The PDK used here is ASAP7 with modified .lib files: the timing, capacitance and power values were changed, while the .lef, .gds and wire RC files are unchanged. All results below are for the modified .lib, and differ from what the original PDK gives.

`config.mk`:
```
export PLATFORM = asap7
export DESIGN_NAME = io_unit_flat
export DESIGN_NICKNAME = d
export VERILOG_FILES = /design/src/rtl/io_unit_if.sv /design/src/rtl/io_unit.sv /design/src/flat_wrapper.sv
export SDC_FILE = /design/constraint.sdc
export NUM_CORES = 1
export LEC_CHECK = 0
export BUFFER_PORTS_ARGS = -buffer_cell BUFx2_ASAP7_75t_R
export CAP_MARGIN = 10
export CORE_MARGIN = 0.5
export CORE_UTILIZATION = 45
export CORNER = TC
export DETAILED_ROUTE_END_ITERATION = 8
export GPL_TIMING_DRIVEN = 0
export PLACE_DENSITY = 0.82
export SLEW_MARGIN = 20
export SYNTH_ARGS = -nofsm -noshare
export SYNTH_HDL_FRONTEND = slang
export SYNTH_SLANG_ARGS = --single-unit
export TC_NLDM_LIB_FILES = /design/modified/asap7sc7p5t_AO_RVT_TT_nldm_211120.lib /design/modified/asap7sc7p5t_INVBUF_RVT_TT_nldm_220122.lib /design/modified/asap7sc7p5t_OA_RVT_TT_nldm_211120.lib /design/modified/asap7sc7p5t_SIMPLE_RVT_TT_nldm_211120.lib /design/modified/asap7sc7p5t_SEQ_RVT_TT_nldm_220123.lib
```
`constraint.sdc`:
```
# times in ps, capacitances in fF
create_clock -name clock -period 420 [get_ports clock]
set_clock_uncertainty 20 [all_clocks]
set_input_delay 21 -clock clock [delete_from_list [all_inputs] [get_ports clock]]
set_output_delay 21 -clock clock [all_outputs]
set_load 2 [all_outputs]
```
`src/rtl/io_unit_if.sv`:
```
// Bundle of the syscall request/response and host stream signals shared
// between the instruction controller / host side and the io_unit.
interface io_unit_if #(
   parameter int WIDTH = 16
);
   // controller request / response
   logic             runio;
   logic [WIDTH-1:0] acc;
   logic [WIDTH-1:0] dr;
   logic             iobusy;
   logic [WIDTH-1:0] io_result;
   logic             halted;

   // host input stream
   logic             in_valid;
   logic             in_ready;
   logic [WIDTH-1:0] in_data;

   // host output stream
   logic             out_valid;
   logic             out_ready;
   logic [WIDTH-1:0] out_data;

   // controller/host side
   modport master (
      output runio, acc, dr, in_valid, in_data, out_ready,
      input  iobusy, io_result, halted, in_ready, out_valid, out_data
   );

   // io_unit side
   modport slave (
      input  runio, acc, dr, in_valid, in_data, out_ready,
      output iobusy, io_result, halted, in_ready, out_valid, out_data
   );
endinterface

```
`src/rtl/io_unit.sv`:
```
// Syscall execution unit: takes a runio request with ACC (code) and DR
// (argument), runs HALT / READ / WRITE over ready/valid host streams and
// returns the result for the ACC IO mux.
module io_unit #(
   parameter int WIDTH = 16
) (
   input  logic     clock,
   input  logic     reset,
   io_unit_if.slave bus
);

   localparam logic [WIDTH-1:0] CODE_HALT  = WIDTH'(0);
   localparam logic [WIDTH-1:0] CODE_READ  = WIDTH'(1);
   localparam logic [WIDTH-1:0] CODE_WRITE = WIDTH'(2);

   typedef enum logic [2:0] {
      IDLE  = 3'd0,
      READ  = 3'd1,
      WRITE = 3'd2,
      DONE  = 3'd3,
      HALT  = 3'd4
   } state_t;

   state_t           state, state_nx;
   logic             rd_ready, rd_ready_nx;
   logic             wr_valid, wr_valid_nx;
   logic [WIDTH-1:0] wr_data, wr_data_nx;
   logic [WIDTH-1:0] result, result_nx;
   logic             halt_flag, halt_flag_nx;

   // iobusy is decoded straight from state so the controller sees it in the
   // same cycle runio rises; HALT keeps it asserted for good.
   assign bus.iobusy    = (bus.runio && (state != DONE)) || (state == HALT);
   assign bus.in_ready  = rd_ready;
   assign bus.out_valid = wr_valid;
   assign bus.out_data  = wr_data;
   assign bus.io_result = result;
   assign bus.halted    = halt_flag;

   // Next-state and next-register-value decode.
   always_comb begin
      state_nx     = state;
      rd_ready_nx  = rd_ready;
      wr_valid_nx  = wr_valid;
      wr_data_nx   = wr_data;
      result_nx    = result;
      halt_flag_nx = halt_flag;

      case (state)
         IDLE: begin
            rd_ready_nx = 1'b0;
            wr_valid_nx = 1'b0;
            if (bus.runio) begin
               if (bus.acc == CODE_HALT) begin
                  state_nx     = HALT;
                  halt_flag_nx = 1'b1;
               end else if (bus.acc == CODE_READ) begin
                  state_nx    = READ;
                  rd_ready_nx = 1'b1;
               end else if (bus.acc == CODE_WRITE) begin
                  // wr_data doubles as the latched DR, so later DR
                  // changes cannot disturb the word or the result.
                  state_nx    = WRITE;
                  wr_data_nx  = bus.dr;
                  wr_valid_nx = 1'b1;
               end else begin
                  state_nx  = DONE;
                  result_nx = {WIDTH{1'b1}};
               end
            end
         end

         READ: begin
            if (bus.in_valid && rd_ready) begin
               result_nx   = bus.in_data;
               rd_ready_nx = 1'b0;
               state_nx    = DONE;
            end
         end

         WRITE: begin
            if (wr_valid && bus.out_ready) begin
               wr_valid_nx = 1'b0;
               result_nx   = wr_data;
               state_nx    = DONE;
            end
         end

         DONE: begin
            // Wait for runio to drop so a held request is not re-issued.
            rd_ready_nx = 1'b0;
            wr_valid_nx = 1'b0;
            if (!bus.runio) begin
               state_nx = IDLE;
            end
         end

         HALT: begin
            rd_ready_nx  = 1'b0;
            wr_valid_nx  = 1'b0;
            halt_flag_nx = 1'b1;
         end

         default: begin
            state_nx    = IDLE;
            rd_ready_nx = 1'b0;
            wr_valid_nx = 1'b0;
         end
      endcase
   end

   // State and output registers with synchronous active-low reset.
   always_ff @(posedge clock) begin
      if (!reset) begin
         state     <= IDLE;
         rd_ready  <= 1'b0;
         wr_valid  <= 1'b0;
         wr_data   <= '0;
         result    <= '0;
         halt_flag <= 1'b0;
      end else begin
         state     <= state_nx;
         rd_ready  <= rd_ready_nx;
         wr_valid  <= wr_valid_nx;
         wr_data   <= wr_data_nx;
         result    <= result_nx;
         halt_flag <= halt_flag_nx;
      end
   end

endmodule

```
`src/flat_wrapper.sv`:
```
// flat-port wrapper written by rule: the top's interface ports become plain ports
module io_unit_flat 
#(
   parameter int WIDTH = 16
)
  (clock, reset, bus_runio, bus_acc, bus_dr, bus_in_valid, bus_in_data, bus_out_ready, bus_iobusy, bus_io_result, bus_halted, bus_in_ready, bus_out_valid, bus_out_data);
  io_unit_if #(.WIDTH(WIDTH)) bus_i ();
  input  logic clock;
  input  logic reset;
  input wire logic [$bits(bus_i.runio)-1:0] bus_runio;
  input wire logic [$bits(bus_i.acc)-1:0] bus_acc;
  input wire logic [$bits(bus_i.dr)-1:0] bus_dr;
  input wire logic [$bits(bus_i.in_valid)-1:0] bus_in_valid;
  input wire logic [$bits(bus_i.in_data)-1:0] bus_in_data;
  input wire logic [$bits(bus_i.out_ready)-1:0] bus_out_ready;
  output wire logic [$bits(bus_i.iobusy)-1:0] bus_iobusy;
  output wire logic [$bits(bus_i.io_result)-1:0] bus_io_result;
  output wire logic [$bits(bus_i.halted)-1:0] bus_halted;
  output wire logic [$bits(bus_i.in_ready)-1:0] bus_in_ready;
  output wire logic [$bits(bus_i.out_valid)-1:0] bus_out_valid;
  output wire logic [$bits(bus_i.out_data)-1:0] bus_out_data;
  assign bus_i.runio = bus_runio;
  assign bus_i.acc = bus_acc;
  assign bus_i.dr = bus_dr;
  assign bus_i.in_valid = bus_in_valid;
  assign bus_i.in_data = bus_in_data;
  assign bus_i.out_ready = bus_out_ready;
  assign bus_iobusy = bus_i.iobusy;
  assign bus_io_result = bus_i.io_result;
  assign bus_halted = bus_i.halted;
  assign bus_in_ready = bus_i.in_ready;
  assign bus_out_valid = bus_i.out_valid;
  assign bus_out_data = bus_i.out_data;
  io_unit #(.WIDTH(WIDTH)) u_core (.clock(clock), .reset(reset), .bus(bus_i));
endmodule
```
`asap7_excerpts/config.mk`:
```
# Excerpt of asap7/config.mk
# The design's config.mk overrides what is set with ?=.
export DONT_USE_CELLS          = *x1p*_ASAP7* *xp*_ASAP7*
export DONT_USE_CELLS          += SDF* ICG*
export PLACE_DENSITY ?= 0.60
export MIN_ROUTING_LAYER       ?= M2
export MIN_CLK_ROUTING_LAYER   ?= M4
export MAX_ROUTING_LAYER       ?= M7
```
`asap7_excerpts/tech.lef`:
```
# Excerpt of asap7/lef/asap7_tech_1x_201209.lef
LAYER M2
  TYPE ROUTING ;
  DIRECTION HORIZONTAL ;
  WIDTH 0.018 ;
  PITCH 0.045 0.036 ;
END M2
LAYER M3
  TYPE ROUTING ;
  DIRECTION VERTICAL ;
  PITCH 0.036 ;
  WIDTH 0.018 ;
END M3
LAYER M4
  TYPE ROUTING ;
  DIRECTION HORIZONTAL ;
  PITCH 0.048 ;
  WIDTH 0.024 ;
END M4
LAYER M5
  TYPE ROUTING ;
  DIRECTION VERTICAL ;
  PITCH 0.048 ;
  WIDTH 0.024 ;
END M5
LAYER M6
  TYPE ROUTING ;
  DIRECTION HORIZONTAL ;
  PITCH 0.064 ;
  WIDTH 0.032 ;
END M6
LAYER M7
  TYPE ROUTING ;
  DIRECTION VERTICAL ;
  PITCH 0.064 ;
  WIDTH 0.032 ;
  TYPE ROUTING ;
  DIRECTION VERTICAL ;
END M7
# Excerpt of asap7/lef/asap7sc7p5t_28_R_1x_220121a.lef
SITE asap7sc7p5t
  CLASS CORE ;
  SIZE 0.054 BY 0.270 ;
END asap7sc7p5t
```
`asap7_excerpts/setRC.tcl`:
```
# Excerpt of asap7/setRC.tcl
# Resistance in kohm and capacitance in fF, per um of wire. Final timing uses extracted values instead.
set_layer_rc -layer M2 -resistance 4.62311E-02 -capacitance 1.84542E-01
set_layer_rc -layer M3 -resistance 3.63251E-02 -capacitance 1.53955E-01
set_layer_rc -layer M4 -resistance 2.03083E-02 -capacitance 1.89434E-01
set_layer_rc -layer M5 -resistance 1.93005E-02 -capacitance 1.71593E-01
set_layer_rc -layer M6 -resistance 1.18619E-02 -capacitance 1.76146E-01
set_layer_rc -layer M7 -resistance 1.25311E-02 -capacitance 1.47030E-01
set_wire_rc -signal -resistance 3.23151E-02 -capacitance 1.73323E-01
set_wire_rc -clock -resistance 5.13971E-02 -capacitance 1.44549E-01
```
`asap7_excerpts/modified/cells.lib`:
```
/* Modified .lib (not the original ASAP7 values) */
/* An excerpt, not the whole library; the values are the modified ones that the flow read. It holds,
   for a selection of cell families, the type with the most instances after synthesis of the first
   run. Some cells of the worst setup path after layout of the first run are included. Some of that
   path's arcs have their delay table, with only the index points near the path's slews and loads.
   Of an arc's conditions, only those that set its delay on the path are kept. The other tables are
   samples, cut to their first index points. Units and nominal conditions, the same in each file,
   are given once. Everything else is left out. */
/* /design/modified/asap7sc7p5t_AO_RVT_TT_nldm_211120.lib (modified) */
library (asap7sc7p5t_AO_RVT_TT_nldm_211120) {
  delay_model : table_lookup;
  capacitive_load_unit (1,ff);
  leakage_power_unit : "1pW";
  time_unit : "1ps";
  voltage_unit : "1V";
  input_threshold_pct_fall : 50;
  input_threshold_pct_rise : 50;
  nom_voltage : 0.7;
  output_threshold_pct_fall : 50;
  output_threshold_pct_rise : 50;
  slew_lower_threshold_pct_fall : 10;
  slew_lower_threshold_pct_rise : 10;
  slew_upper_threshold_pct_fall : 90;
  slew_upper_threshold_pct_rise : 90;
  lu_table_template (delay_template_7x7_x1) {
    variable_1 : input_net_transition;
    variable_2 : total_output_net_capacitance;
  }
  power_lut_template (power_template_7x7_x1) {
    variable_1 : input_transition_time;
    variable_2 : total_output_net_capacitance;
  }
  cell (AOI22x1_ASAP7_75t_R) {
    area : 0.1458;
    leakage_power () {
      value : 86.4076;
    }
    pin (Y) {
      direction : output;
      function : "(!A1 * !B1) + (!A1 * !B2) + (!A2 * !B1) + (!A2 * !B2)";
      timing () {
        related_pin : "A1";
        timing_sense : negative_unate;
        timing_type : combinational;
        cell_rise (delay_template_7x7_x1) {
          index_1 ("5, 10");
          index_2 ("0.72, 1.44, 2.88");
          values ( \
            "11.6737, 14.4985, 20.0582", \
            "13.1978, 15.9539, 21.5284" \
          );
        }
      }
      internal_power () {
        related_pin : "B2";
        when : "(!A1 * !A2 * B1)";
        rise_power (power_template_7x7_x1) {
          index_1 ("5, 10");
          index_2 ("0.72, 1.44, 2.88");
          values ( \
            "0.613901, 0.619694, 0.624891", \
            "0.602088, 0.609257, 0.616797" \
          );
        }
      }
    }
    pin (A1) {
      direction : input;
      capacitance : 1.32835;
    }
    pin (A2) {
      direction : input;
      capacitance : 1.49478;
    }
    pin (B1) {
      direction : input;
      capacitance : 1.21204;
    }
    pin (B2) {
      direction : input;
      capacitance : 1.39047;
    }
  }
}
/* /design/modified/asap7sc7p5t_INVBUF_RVT_TT_nldm_220122.lib (modified) */
library (asap7sc7p5t_INVBUF_RVT_TT_nldm_211120) {
  lu_table_template (delay_template_7x7_x1) {
    variable_1 : input_net_transition;
    variable_2 : total_output_net_capacitance;
  }
  cell (BUFx12f_ASAP7_75t_R) {
    area : 0.26244;
    pin (Y) {
      direction : output;
      function : "A";
      timing () {
        related_pin : "A";
        timing_sense : positive_unate;
        timing_type : combinational;
        cell_fall (delay_template_7x7_x1) {
          index_1 ("10, 20, 40");
          index_2 ("5.76, 11.52");
          values ( \
            "21.7457, 24.586", \
            "25.947, 28.7768", \
            "33.1066, 36.0299" \
          );
        }
      }
    }
    pin (A) {
      direction : input;
      capacitance : 2.34288;
    }
  }
  cell (BUFx2_ASAP7_75t_R) {
    area : 0.0729;
    leakage_power () {
      value : 51.8419;
    }
    pin (Y) {
      direction : output;
      function : "A";
    }
    pin (A) {
      direction : input;
      capacitance : 0.534279;
    }
  }
  cell (INVx1_ASAP7_75t_R) {
    area : 0.04374;
    leakage_power () {
      value : 31.2069;
    }
    pin (Y) {
      direction : output;
      function : "!A";
      timing () {
        related_pin : "A";
        timing_sense : negative_unate;
        timing_type : combinational;
        cell_rise (delay_template_7x7_x1) {
          index_1 ("5, 10, 20");
          index_2 ("0.72, 1.44");
          values ( \
            "7.73601, 11.0222", \
            "9.74328, 13.0098", \
            "12.9844, 17.1008" \
          );
        }
      }
    }
    pin (A) {
      direction : input;
      capacitance : 0.762511;
    }
  }
}
/* /design/modified/asap7sc7p5t_OA_RVT_TT_nldm_211120.lib (modified) */
library (asap7sc7p5t_OA_RVT_TT_nldm_211120) {
  lu_table_template (delay_template_7x7_x1) {
    variable_1 : input_net_transition;
    variable_2 : total_output_net_capacitance;
  }
  cell (OA211x2_ASAP7_75t_R) {
    area : 0.11664;
    leakage_power () {
      value : 55.4561;
    }
    pin (Y) {
      direction : output;
      function : "(A1 * B * C) + (A2 * B * C)";
      timing () {
        related_pin : "B";
        timing_sense : positive_unate;
        timing_type : combinational;
        when : "(A1 * !A2 * C)";
        cell_rise (delay_template_7x7_x1) {
          index_1 ("20, 40");
          index_2 ("1.44, 2.88, 5.76");
          values ( \
            "33.9121, 38.5075, 46.1838", \
            "39.1555, 43.6662, 51.3862" \
          );
        }
      }
    }
    pin (A1) {
      direction : input;
      capacitance : 0.614996;
    }
    pin (A2) {
      direction : input;
      capacitance : 0.651304;
    }
    pin (B) {
      direction : input;
      capacitance : 0.496203;
    }
    pin (C) {
      direction : input;
      capacitance : 0.509612;
    }
  }
}
/* /design/modified/asap7sc7p5t_SIMPLE_RVT_TT_nldm_211120.lib (modified) */
library (asap7sc7p5t_SIMPLE_RVT_TT_nldm_211120) {
  lu_table_template (delay_template_7x7_x1) {
    variable_1 : input_net_transition;
    variable_2 : total_output_net_capacitance;
  }
  power_lut_template (power_template_7x7_x1) {
    variable_1 : input_transition_time;
    variable_2 : total_output_net_capacitance;
  }
  cell (AND2x2_ASAP7_75t_R) {
    area : 0.08748;
    leakage_power () {
      value : 64.408;
    }
    pin (Y) {
      direction : output;
      function : "(A * B)";
      timing () {
        related_pin : "A";
        timing_sense : positive_unate;
        timing_type : combinational;
        cell_rise (delay_template_7x7_x1) {
          index_1 ("5, 10");
          index_2 ("1.44, 2.88, 5.76");
          values ( \
            "29.4324, 34.8597, 44.2891", \
            "31.267, 36.678, 46.1437" \
          );
        }
      }
    }
    pin (A) {
      direction : input;
      capacitance : 0.608991;
    }
    pin (B) {
      direction : input;
      capacitance : 0.663166;
    }
  }
  cell (NAND2x1_ASAP7_75t_R) {
    area : 0.08748;
    leakage_power () {
      value : 65.6896;
    }
    pin (Y) {
      direction : output;
      function : "(!A) + (!B)";
      internal_power () {
        related_pin : "B";
        rise_power (power_template_7x7_x1) {
          index_1 ("5, 10");
          index_2 ("0.72, 1.44");
          values ( \
            "0.298598, 0.310476", \
            "0.286851, 0.296157" \
          );
        }
      }
    }
    pin (A) {
      direction : input;
      capacitance : 1.31694;
    }
    pin (B) {
      direction : input;
      capacitance : 1.31714;
    }
  }
  cell (NAND2x2_ASAP7_75t_R) {
    area : 0.1458;
    pin (Y) {
      direction : output;
      function : "(!A) + (!B)";
      timing () {
        related_pin : "A";
        timing_sense : negative_unate;
        timing_type : combinational;
        cell_fall (delay_template_7x7_x1) {
          index_1 ("10, 20");
          index_2 ("1.44, 2.88");
          values ( \
            "14.4524, 17.9799", \
            "17.3646, 21.5066" \
          );
        }
      }
    }
    pin (A) {
      direction : input;
      capacitance : 2.55633;
    }
    pin (B) {
      direction : input;
      capacitance : 2.71256;
    }
  }
  cell (NOR2x1_ASAP7_75t_R) {
    area : 0.08748;
    leakage_power () {
      value : 45.1345;
    }
    pin (Y) {
      direction : output;
      function : "(!A * !B)";
      timing () {
        related_pin : "A";
        timing_sense : negative_unate;
        timing_type : combinational;
        cell_rise (delay_template_7x7_x1) {
          index_1 ("5, 10, 20");
          index_2 ("0.72, 1.44, 2.88");
          values ( \
            "8.83134, 11.501, 16.7604", \
            "10.2621, 12.9529, 18.2395", \
            "12.5337, 15.5278, 20.8429" \
          );
        }
      }
    }
    pin (A) {
      direction : input;
      capacitance : 1.39189;
    }
    pin (B) {
      direction : input;
      capacitance : 1.41388;
    }
  }
  cell (OR2x2_ASAP7_75t_R) {
    area : 0.08748;
    leakage_power () {
      value : 93.1153;
    }
    pin (Y) {
      direction : output;
      function : "(A) + (B)";
    }
    pin (A) {
      direction : input;
      capacitance : 0.542187;
    }
    pin (B) {
      direction : input;
      capacitance : 0.557217;
    }
  }
  cell (OR5x1_ASAP7_75t_R) {
    area : 0.11664;
    pin (Y) {
      direction : output;
      function : "(A) + (B) + (C) + (D) + (E)";
      timing () {
        related_pin : "C";
        timing_sense : positive_unate;
        timing_type : combinational;
        cell_fall (delay_template_7x7_x1) {
          index_1 ("5, 10, 20");
          index_2 ("0.72, 1.44");
          values ( \
            "71.4378, 78.9747", \
            "73.2586, 80.7663", \
            "76.6286, 84.16" \
          );
        }
      }
    }
    pin (A) {
      direction : input;
      capacitance : 0.552827;
    }
    pin (B) {
      direction : input;
      capacitance : 0.502544;
    }
    pin (C) {
      direction : input;
      capacitance : 0.500766;
    }
    pin (D) {
      direction : input;
      capacitance : 0.501441;
    }
    pin (E) {
      direction : input;
      capacitance : 0.54136;
    }
  }
}
/* /design/modified/asap7sc7p5t_SEQ_RVT_TT_nldm_220123.lib (modified) */
library (asap7sc7p5t_SEQ_RVT_TT_nldm_220123) {
  lu_table_template (delay_template_7x7) {
    variable_1 : input_net_transition;
    variable_2 : total_output_net_capacitance;
  }
  power_lut_template (passive_power_template_7x1) {
    variable_1 : input_transition_time;
  }
  cell (DFFHQNx1_ASAP7_75t_R) {
    area : 0.2916;
    leakage_power () {
      value : 114.868;
    }
    pin (QN) {
      direction : output;
      function : "IQN";
      timing () {
        related_pin : "CLK";
        timing_sense : non_unate;
        timing_type : rising_edge;
        cell_rise (delay_template_7x7) {
          index_1 ("40, 80");
          index_2 ("0.72, 1.44, 2.88");
          values ( \
            "81.8967, 88.8779, 100.236", \
            "92.5459, 99.5, 110.865" \
          );
        }
      }
    }
    pin (CLK) {
      direction : input;
      capacitance : 0.488978;
      internal_power () {
        when : "(!D * !QN)";
        fall_power (passive_power_template_7x1) {
          index_1 ("5, 10, 20");
          values ( \
            "0.648436, 0.644558, 0.637892" \
          );
        }
      }
    }
    pin (D) {
      direction : input;
      capacitance : 0.575587;
    }
    ff (IQN,IQNN) {
      clocked_on : "CLK";
      next_state : "!D";
    }
  }
}
```
The following results are with the modified .lib, not the original.
; Use of the excerpt's cells after synthesis of the first run
[synth_cell_usage]
columns = cell, count, area_um2
row1 = INVx1, 43, 1.881
row2 = DFFHQNx1, 38, 11.081
row3 = NAND2x1, 35, 3.062
row4 = AOI22x1, 32, 4.666
row5 = OA211x2, 16, 1.866
row6 = BUFx2, 10, 0.729
row7 = NOR2x1, 7, 0.612
row8 = AND2x2, 6, 0.525
row9 = OR2x2, 5, 0.437
row10 = BUFx12f, 2, 0.525
row11 = OR5x1, 2, 0.233
row12 = other types (15), 36, 4.024
row13 = all cells, 232, 29.641

; Worst setup path after layout of the first run, arc by arc
; With extracted wires. A load is pins plus wire; the timer also models wire resistance, so a delay can differ from the table's value at that load.
[layout_launch]
path_kind = register -> register
launch_clock_arrival_ps = 68.1
[layout_path_arcs]
columns = cell, arc, edge_in_out, input_wire_delay_ps, input_transition_ps, output_load_fF, arc_delay_ps
row1 = DFFHQNx1, CLK -> QN, rise -> rise, 0.0, 46.0, 1.43, 90.3
row2 = BUFx6f, A -> Y, rise -> rise, 0.1, 35.0, 5.74, 30.9
row3 = NAND2x2, A -> Y, rise -> fall, 0.3, 16.2, 2.85, 20.0
row4 = OR2x2, B -> Y, fall -> fall, 0.1, 24.8, 1.62, 48.4
row5 = OR5x1, C -> Y, fall -> fall, 0.2, 19.9, 1.37, 83.3
row6 = BUFx6f, A -> Y, fall -> fall, 0.1, 34.9, 9.52, 36.3
row7 = BUFx12f, A -> Y, fall -> fall, 0.8, 20.7, 9.85, 27.6
row8 = NAND2x1, B -> Y, fall -> rise, 1.9, 15.7, 0.79, 20.2
row9 = OA211x2, B -> Y, rise -> rise, 0.1, 37.3, 0.62, 35.9
[layout_path_end]
t_arrival_ps = 464.7
required_time_ps = 451.7
path_slack_ps = -13.0

The following results are with the modified .lib, not the original.
==> flow_metrics.env, run 1 <==
export IMPL_status="complete, but fails checks"
export IMPL_violations="negative setup slack"
export IMPL_worstMarginPinSlew_ps=104
export IMPL_r2r_slack_ps=-13
export IMPL_power_density_nw_per_um2=12300
export IMPL_drv_slew=0
export IMPL_io_buffers=87
export IMPL_wl_um=876
export IMPL_grt_pass1_wl_um=1280
export IMPL_placed_cells=377
export IMPL_yosysMostFrequentCell="INVx1"
export IMPL_hold_depth=5
export IMPL_hold_path_startpoint="bus_acc[1]"
export IMPL_clock_path_buffers=2
export IMPL_clockRootBuffer="BUFx2"
export IMPL_syn_avg_cell_area_um2=0.128
export IMPL_grt_pass1_vias=2976
export IMPL_fin_crit_ps=433
export IMPL_syn_inst=232
export IMPL_num_rows=29
export IMPL_place_gp_congestion=0.540
export IMPL_dieHeight_um=9.12
export IMPL_rsz0062_at_grt="true"
export IMPL_grt_max_degree=13
export IMPL_hp_class="input pin to flip-flop"
export IMPL_synth_seq_cells=38
export IMPL_cp_required_ps=452
export IMPL_setup_ws_ps=-13.0
export IMPL_place_ws_ps=-19.8
export IMPL_drive_gt1_frac=0.611
export IMPL_synth_warning_count=1
export IMPL_grt_ovfl_total=0
export IMPL_die_area_um2=83.1
export IMPL_synth_top_area_cell="DFFHQNx1"
export IMPL_nets=492
export IMPL_cts_tree="done"
export IMPL_die_x_um=9.12
export IMPL_drc_errors=0
export IMPL_end_kind="flip-flop"
export IMPL_hold_slack_ps=2.92
export IMPL_relSlewSlack=0.675
export IMPL_synthTopCellsByArea="DFFHQNx1, AOI22x1, NAND2x1"
export IMPL_io_pins=89
export IMPL_async_flop_share=0
export IMPL_r2r_end="u_core.bus.out_data[14]"
export IMPL_dp_hpwl_um=497
export IMPL_clkTransAtPathRegs_ps=46
export IMPL_m2_length_um=274
export IMPL_h_tree_depth=2
export IMPL_layout_cells_non_filler=498
export IMPL_drt_pass1_iterations=3
export IMPL_syn_to_final_growth_pct=62.1
export IMPL_max_freq_mhz=2310
export IMPL_core_area_um2=63.0
export IMPL_path_class="flip-flop to flip-flop"
export IMPL_rr_worst_depth=8
export IMPL_synth_nets=285
export IMPL_synth_ff_type="DFFHQNx1"
export IMPL_finish_utilization=0.763
export IMPL_synth_area_um2=29.6
export IMPL_m4_wirelength_um=96
export IMPL_numCtsBuffers=5
export IMPL_drt_initial_drc_count=46
export IMPL_ys_types=26
export IMPL_drtAntennaViolNets=0
export IMPL_reg2reg_from="u_core.state[1]"
export IMPL_synth_common_cells="INVx1, DFFHQNx1, NAND2x1"
export IMPL_cts_sinks=38
export IMPL_ir_drop_v=0.00303
export IMPL_ys_seq_area_frac=0.374
export IMPL_setup_tns_ps=-128
export IMPL_wl_per_cell_um=1.76
export IMPL_viasPerCell=6.23
export IMPL_initial_utilization=0.470
export IMPL_p_leak_nw=21.5
export IMPL_wl_m3_um=461
export IMPL_synth_top_area_frac=0.374
export IMPL_setup_viol=21
export IMPL_min_to="u_core.state[1]"
export IMPL_diodes=0
export IMPL_maxCapViolCount=0
export IMPL_track_usage=0.128
export IMPL_cp_start_kind="flip-flop"
export IMPL_hold_violations=0
export IMPL_cp_arrival_ps=465
export IMPL_finalCritPeriodShare=1.03
export IMPL_vias=3105
export IMPL_cp_max_fo=5
export IMPL_clkLatencyLatePin_ps=69
## layout make-up
| class | instances | area, um2 |
|---|---|---|
| Buffer | 18 | 2.25 |
| Clock buffer | 5 | 0.365 |
| Clock inverter | 3 | 0.190 |
| Fill cell | 300 | 14.9 |
| Inverter | 43 | 1.88 |
| Multi-Input combinational cell | 133 | 15.4 |
| Sequential cell | 38 | 11.1 |
| Tap cell | 58 | 1.69 |
| Timing Repair Buffer | 200 | 15.2 |
## critical path, cell delays in order, from the launching register on
cell      delay (ps)
DFFHQNx1          90
BUFx6f            31
NAND2x2           20
OR2x2             48
OR5x1             83
BUFx6f            36
BUFx12f           28
NAND2x1           20
OA211x2           36
## cells by family after synthesis
kind of cell    count (synthesis)  synth area share
compound gates                 64             0.284
buf+inv                        61             0.129
simple gates                   69             0.213
flops                          38             0.374
## sequential cells by signal, summed over array words and instances (netlist names)
| register | count |
|---|---|
| u_core.bus.io_result | 16 |
| u_core.bus.out_data | 16 |
| u_core.state | 3 |
| u_core.bus.halted | 1 |
| u_core.bus.in_ready | 1 |
| u_core.bus.out_valid | 1 |
## through the flow
stage | cell area [um2] | power [W]
floorplan | 29.8 | 0.000418
detailed placement | 37.8 | 0.000473
finish | 48.1 | 0.000591
CTS | 46.0 | 0.000563
global route | 48.1 | 0.000604
global placement | 37.8 | 0.000471
## how the worst max path moves through the flow
stage,startpoint,endpoint,slack [ps],depth (start not counted)
after global placement,u_core.state[1],u_core.bus.out_data[13],-16,8
after global routing,u_core.state[1],u_core.bus.out_data[14],-17,8
after floorplan,u_core.state[1],u_core.bus.out_data[10],2,8
after detailed placement,u_core.state[1],u_core.bus.io_result[15],-20,8
after CTS,u_core.state[1],u_core.bus.out_data[13],-3,8
final,u_core.state[1],u_core.bus.out_data[14],-13,8
## layout by cell type (no fill, tap or decap), drive strengths merged
| cell type | n |
|---|---|
| OR4 | 3 |
| OA21 | 4 |
| OA211 | 16 |
| BUF | 223 |
| AOI22 | 32 |
| AND4 | 3 |
| OR2 | 5 |
| NOR2 | 7 |
| OR5 | 2 |
| AND5 | 2 |
| OAI21 | 1 |
| AOI221 | 1 |
| DFFHQN | 38 |
| AO22 | 1 |
| OR3 | 2 |
| AND2 | 6 |
| AO211 | 1 |
| AND3 | 3 |
| AOI21 | 3 |
| INV | 46 |
| NOR3 | 1 |
| NAND2 | 35 |
| AO21 | 5 |
## repair_timing
item                       in CTS  in global routing
hold buffers                   95                  6
pin swaps                       1                 14
cloned                          0                  2
hold endpoints to repair       34                  6
setup endpoints to repair      23                 32
setup buffers                   7                  4
gates resized for setup         1                 21
## power by group
part           internal (W)  switching (W)  leakage (nW)
clock             0.0000189      0.0000397         0.239
combinational      0.000179       0.000173          17.0
sequential         0.000172     0.00000843          4.25
total              0.000370       0.000222          21.5
## routing by layer
layer	GRT usage	vias to the layer above	share of wire
M1	-	1194	-
M2	0.259	1585	0.31
M3	0.270	261	0.53
M4	0.0294	65	0.11
M5	0.0590	0	0.051
M6	0	0	0
M7	0	-	0
(Power assumes the default switching activity.)
==> inputs of run 2 (changes only) <==
- PLACE_DENSITY: 0.82 -> unset
- PLACE_DENSITY_LB_ADDON: unset -> 0.12
- RECOVER_POWER: unset -> 50
The following results are with the modified .lib, not the original.
==> run 2 against run 1 <==
  * The run still ends with negative setup slack unresolved
  * Wire length fell by 16%
  * Worst hold slack worse by 1.2 ps
  * Global-route usage decreased by 1.2 points
  * Sequential cell count unchanged
  * Combinational power is 4% lower
  * Sequential power about the same
  * Die area is the same
  * Final cell count shrank 1.8%
  * Total power fell by 2.3%
  * Design area shrank 2.4%
==> flow_metrics.env, run 2 (synthesis results as in run 1) <==
export IMPL_hold_violations=0
export IMPL_cp_required_ps=450
export IMPL_power_density_nw_per_um2=12300
export IMPL_grt_pass1_vias=2868
export IMPL_initial_utilization=0.470
export IMPL_final_common_cell="BUFx2"
export IMPL_cp_start_kind="flip-flop"
export IMPL_placed_cells=377
export IMPL_drc_errors=0
export IMPL_total_power_w=0.000578
export IMPL_finalCritPeriodShare=1.01
export IMPL_sequentialPowerShare=0.311
export IMPL_grt_max_degree=12
export IMPL_relSlewSlack=0.666
export IMPL_cp_max_fo=5
export IMPL_cts_tree="done"
export IMPL_numCtsBuffers=5
export IMPL_clockRootBuffer="BUFx2"
export IMPL_die_x_um=9.12
export IMPL_num_rows=29
export IMPL_cts_sinks=38
export IMPL_wl_per_cell_um=1.50
export IMPL_nets=483
export IMPL_cp_arrival_ps=453
export IMPL_violations="negative setup slack"
export IMPL_clkLatencyLatePin_ps=65
export IMPL_grt_pass1_wl_um=1190
export IMPL_power_switching_w=0.000210
export IMPL_layout_cells_non_filler=489
export IMPL_regArea_um2=11.1
export IMPL_grt_ovfl_total=0
export IMPL_max_freq_mhz=2370
export IMPL_comb_power_share=0.587
export IMPL_drv_slew=0
export IMPL_multi_input_area_um2=15.1
export IMPL_dp_hpwl_um=470
export IMPL_swShare=0.363
export IMPL_wl_um=732
export IMPL_fin_crit_ps=423
export IMPL_rsz0062_at_grt="true"
export IMPL_path_class="flip-flop to flip-flop"
export IMPL_drt_pass1_iterations=2
export IMPL_hp_class="input pin to flip-flop"
export IMPL_ir_drop_v=0.00335
export IMPL_syn_to_final_growth_pct=58.2
export IMPL_drt_initial_drc_count=31
export IMPL_setup_ws_ps=-2.60
export IMPL_p_leak_nw=20.6
export IMPL_io_pins=89
export IMPL_clkTransAtPathRegs_ps=43
export IMPL_postPlaceCellArea_um2=37.8
export IMPL_maxCapViolCount=0
export IMPL_mostFrequentLayoutCells="BUFx2, INVx1, DFFHQNx1"
export IMPL_die_area_um2=83.1
export IMPL_viasPerCell=5.87
export IMPL_fin_area_um2=46.9
export IMPL_h_tree_depth=2
export IMPL_io_buffers=87
export IMPL_status="complete, but fails checks"
export IMPL_core_area_um2=63.0
export IMPL_drtAntennaViolNets=0
export IMPL_vias=2868
export IMPL_fillerInstances=325
export IMPL_clock_path_buffers=2
export IMPL_clock_power_share=0.102
export IMPL_diodes=0
export IMPL_worstMarginPinSlew_ps=107
export IMPL_drive_gt1_frac=0.592
export IMPL_dieHeight_um=9.12
export IMPL_setup_viol=3
export IMPL_track_usage=0.115
export IMPL_place_gp_congestion=0.512
export IMPL_p_int_w=0.000368
export IMPL_r2r_slack_ps=-3
export IMPL_end_kind="flip-flop"
-- run 2: cell count changes in the layout (fill, tap and decap cells not counted) --
cell	change
BUFx12f	-2
INVx2	-2
BUFx6f	+2
NAND2x2	-5
BUFx2	-6
BUFx3	-1
NAND2x1	+5
-- run 2: repair_timing --
action                                 in CTS  in global routing
gates resized for setup                     4                  9
setup buffers                               9                  1
setup endpoints to repair                  23                 26
hold buffers                               91                  2
cloned                                      0                  1
endpoints found under the hold margin      35                  2
pin swaps                                   1                  2
-- run 2: cell type report --
class / count / share of cell area
multi-input cells: 133 / 0.322
repair buffers: 191 / 0.306
flip-flops and latches: 38 / 0.236
plain buffers: 18 / 0.0479
inverters: 43 / 0.0401
well taps: 58 / 0.0361
clock buffers: 7 / 0.0109
clock inverters: 1 / 0.00155
-- run 2: final timing paths --
check,from,end,depth (start not counted)
setup / recovery,u_core.state[1],u_core.bus.out_data[10],8
setup reg to reg,u_core.state[1],u_core.bus.out_data[10],8
hold reg to reg,u_core.bus.halted,u_core.bus.halted,2
hold / removal,bus_dr[0],u_core.bus.out_data[0],4
-- run 2: metal layers --
layer	global-route usage	routed length, um
M2	0.238	254
M7	0	0
M3	0.251	377
M5	0.0322	28
M6	0	0
M4	0.0330	71
-- run 2: power by group through the flow --
| stage | sequential, W | combinational, W | clock (W) |
|---|---|---|---|
| after floorplan | 0.000186 | 0.000232 | 0 |
| after global placement | 0.000187 | 0.000285 | 0 |
| after detailed placement | 0.000187 | 0.000286 | 0 |
| after CTS | 0.000180 | 0.000338 | 0.0000595 |
| after global routing | 0.000181 | 0.000352 | 0.0000620 |
| final | 0.000180 | 0.000339 | 0.0000590 |
-- run 2: critical path, cell delays in order, from the launching register on --
cell	delay, ps
DFFHQNx1	88
BUFx6f	29
NAND2x2	20
OR2x2	48
OR5x1	78
BUFx6f	34
BUFx6f	30
NAND2x1	22
OA211x2	36
-- run 2: metrics by stage --
step	setup TNS, ps	hold slack (ps)	setup WS [ps]	utilization
after floorplan	0	5.74	2.03	-
after global placement	-283	28.7	-14.4	0.600
after detailed placement	-280	29.1	-13.6	0.600
after CTS	0	0.162	2.16	0.733
after global routing	-91.2	0.0682	-9.11	0.744
final	-7.19	1.72	-2.60	0.744
==> inputs of run 3 (changes only) <==
- SETUP_SLACK_MARGIN: unset -> 50.0
The following results are with the modified .lib, not the original.
==> run 3 against run 2 <==
  * The flow now finishes without violations
  * Die area did not move
  * Clock-buffer cell count is the same
  * Fmax grew 0.81%
  * Total power is 7.4% higher
  * Largest cell class unchanged
  * Final cell count rose by 1.6%
  * Critical path type unchanged
  * Register-to-register slack gained 3 ps
  * Design area grew 3.6%
  * Worst hold slack better by 2.4 ps
  * Sequential power about the same
  * Non-clock buffer count rose by 9
==> flow_metrics.env, run 3 (synthesis results as in run 1) <==
export IMPL_dp_hpwl_um=470
export IMPL_end_kind="flip-flop"
export IMPL_cp_required_ps=448
export IMPL_h_tree_depth=2
export IMPL_power_switching_w=0.000216
export IMPL_critPathMostFrequentCell="BUFx6f"
export IMPL_p_leak_nw=21.8
export IMPL_comb_power_share=0.621
export IMPL_grt_pass1_vias=2832
export IMPL_cp_cell_sequence="BUFx6f, NAND2x2, OR2x2, OR5x1, BUFx6f, BUFx6f, NAND2x1, OA211x2"
export IMPL_sequentialPowerShare=0.291
export IMPL_power_density_nw_per_um2=12800
export IMPL_hold_violations=0
export IMPL_rsz0062_at_grt="true"
export IMPL_cp_num_buf_inv=3
export IMPL_worstMarginPinSlew_ps=94.7
export IMPL_diodes=0
export IMPL_cts_sinks=38
export IMPL_drt_initial_drc_count=15
export IMPL_die_x_um=9.12
export IMPL_finish_utilization=0.771
export IMPL_clkTransAtPathRegs_ps=40
export IMPL_setup_viol=0
export IMPL_clock_path_buffers=2
export IMPL_drtAntennaViolNets=0
export IMPL_hp_class="input pin to flip-flop"
export IMPL_setup_tns_ps=0
export IMPL_initial_utilization=0.470
export IMPL_track_usage=0.113
export IMPL_postPlaceCellArea_um2=38.2
export IMPL_r2r_slack_ps=0.8
export IMPL_cp_slowest_cell="DFFHQNx1"
export IMPL_finalCritPeriodShare=0.998
export IMPL_mostFrequentLayoutCells="BUFx2, INVx1, DFFHQNx1"
export IMPL_path_class="flip-flop to flip-flop"
export IMPL_viasPerCell=5.82
export IMPL_cp_slowest_stage_delay_ps=88
export IMPL_place_gp_congestion=0.536
export IMPL_io_buffers=87
export IMPL_swShare=0.348
export IMPL_cts_tree="done"
export IMPL_io_pins=89
export IMPL_max_freq_mhz=2390
export IMPL_numCtsBuffers=5
export IMPL_vias=2894
export IMPL_drt_pass1_iterations=4
export IMPL_core_area_um2=63.0
export IMPL_grt_ovfl_total=0
export IMPL_grt_pass1_wl_um=1160
export IMPL_cp_arrival_ps=447
export IMPL_fin_crit_ps=419
export IMPL_cp_top_family="simple AND/OR/NAND/NOR gates"
export IMPL_cp_start_kind="flip-flop"
export IMPL_maxCapViolCount=0
export IMPL_clockRootBuffer="BUFx2"
export IMPL_drc_errors=0
export IMPL_clock_power_share=0.088
export IMPL_syn_to_final_growth_pct=63.8
export IMPL_wl_um=720
export IMPL_clkLatencyLatePin_ps=63
export IMPL_dieHeight_um=9.12
export IMPL_die_area_um2=83.1
export IMPL_drive_gt1_frac=0.608
export IMPL_hold_slack_ps=4.10
export IMPL_wl_per_cell_um=1.45
export IMPL_drv_slew=0
export IMPL_status="finished, final reports clean"
export IMPL_p_int_w=0.000405
export IMPL_grt_max_degree=11
export IMPL_relSlewSlack=0.704
export IMPL_ir_drop_v=0.00322
export IMPL_final_common_cell="BUFx2"
export IMPL_cp_max_fo=5
export IMPL_num_rows=29
export IMPL_nets=492
export IMPL_fin_area_um2=48.6
-- run 3: timing repair --
item                                   4_1_cts  5_1_grt
pin swaps                                    7        6
endpoints found under the hold margin       33        8
gates cloned                                 2        0
gates resized for setup                     18        6
setup buffers                               15        4
setup endpoints to repair                   35       35
hold buffers                                84        8
-- run 3: metrics by stage --
stage,power (W),setup WS (ps),std cells
after floorplan,0.000424,2.03,232
after global placement,0.000476,-15.6,377
after detailed placement,0.000478,-14.9,377
after CTS,0.000602,0.623,485
after global routing,0.000637,-12.7,497
final,0.000621,0.793,497
-- run 3: per-layer routing --
| metal | GRT usage | wire length (um) | vias to the layer above |
|---|---|---|---|
| M7 | 0 | 0 | - |
| M6 | 0 | 0 | 0 |
| M5 | 0.0483 | 40 | 0 |
| M4 | 0.0221 | 63 | 57 |
| M3 | 0.239 | 365 | 180 |
| M2 | 0.235 | 251 | 1464 |
| M1 | - | - | 1193 |
-- run 3: worst paths after layout --
kind                                         from                       to  depth (start not counted)
worst max register to register    u_core.state[1]  u_core.bus.out_data[10]                          8
worst max-delay path              u_core.state[1]  u_core.bus.out_data[10]                          8
worst min-delay path                   bus_dr[11]  u_core.bus.out_data[11]                          4
worst min register to register  u_core.bus.halted        u_core.bus.halted                          2
-- run 3: worst register-to-register path, stage delays in order, from the launching register on --
cell	delay, ps
DFFHQNx1	88
BUFx6f	30
NAND2x2	19
OR2x2	47
OR5x1	79
BUFx6f	35
BUFx6f	29
NAND2x1	21
OA211x2	36
-- run 3: layout make-up --
type,instances,area [um2]
well taps,58,1.69
plain buffers,18,2.29
flip-flops and latches,38,11.1
multi-input cells,133,15.3
repair buffers,200,15.8
fillers,324,14.4
clock buffers,7,0.510
inverters,43,1.88
-- run 3: power groups by stage --
stage                     logic (W)  clock network (W)  registers, W
after CTS                  0.000366          0.0000556      0.000181
after global placement     0.000290                  0      0.000187
after global routing       0.000397          0.0000583      0.000182
after floorplan            0.000238                  0      0.000186
final                      0.000385          0.0000546      0.000181
after detailed placement   0.000291                  0      0.000187
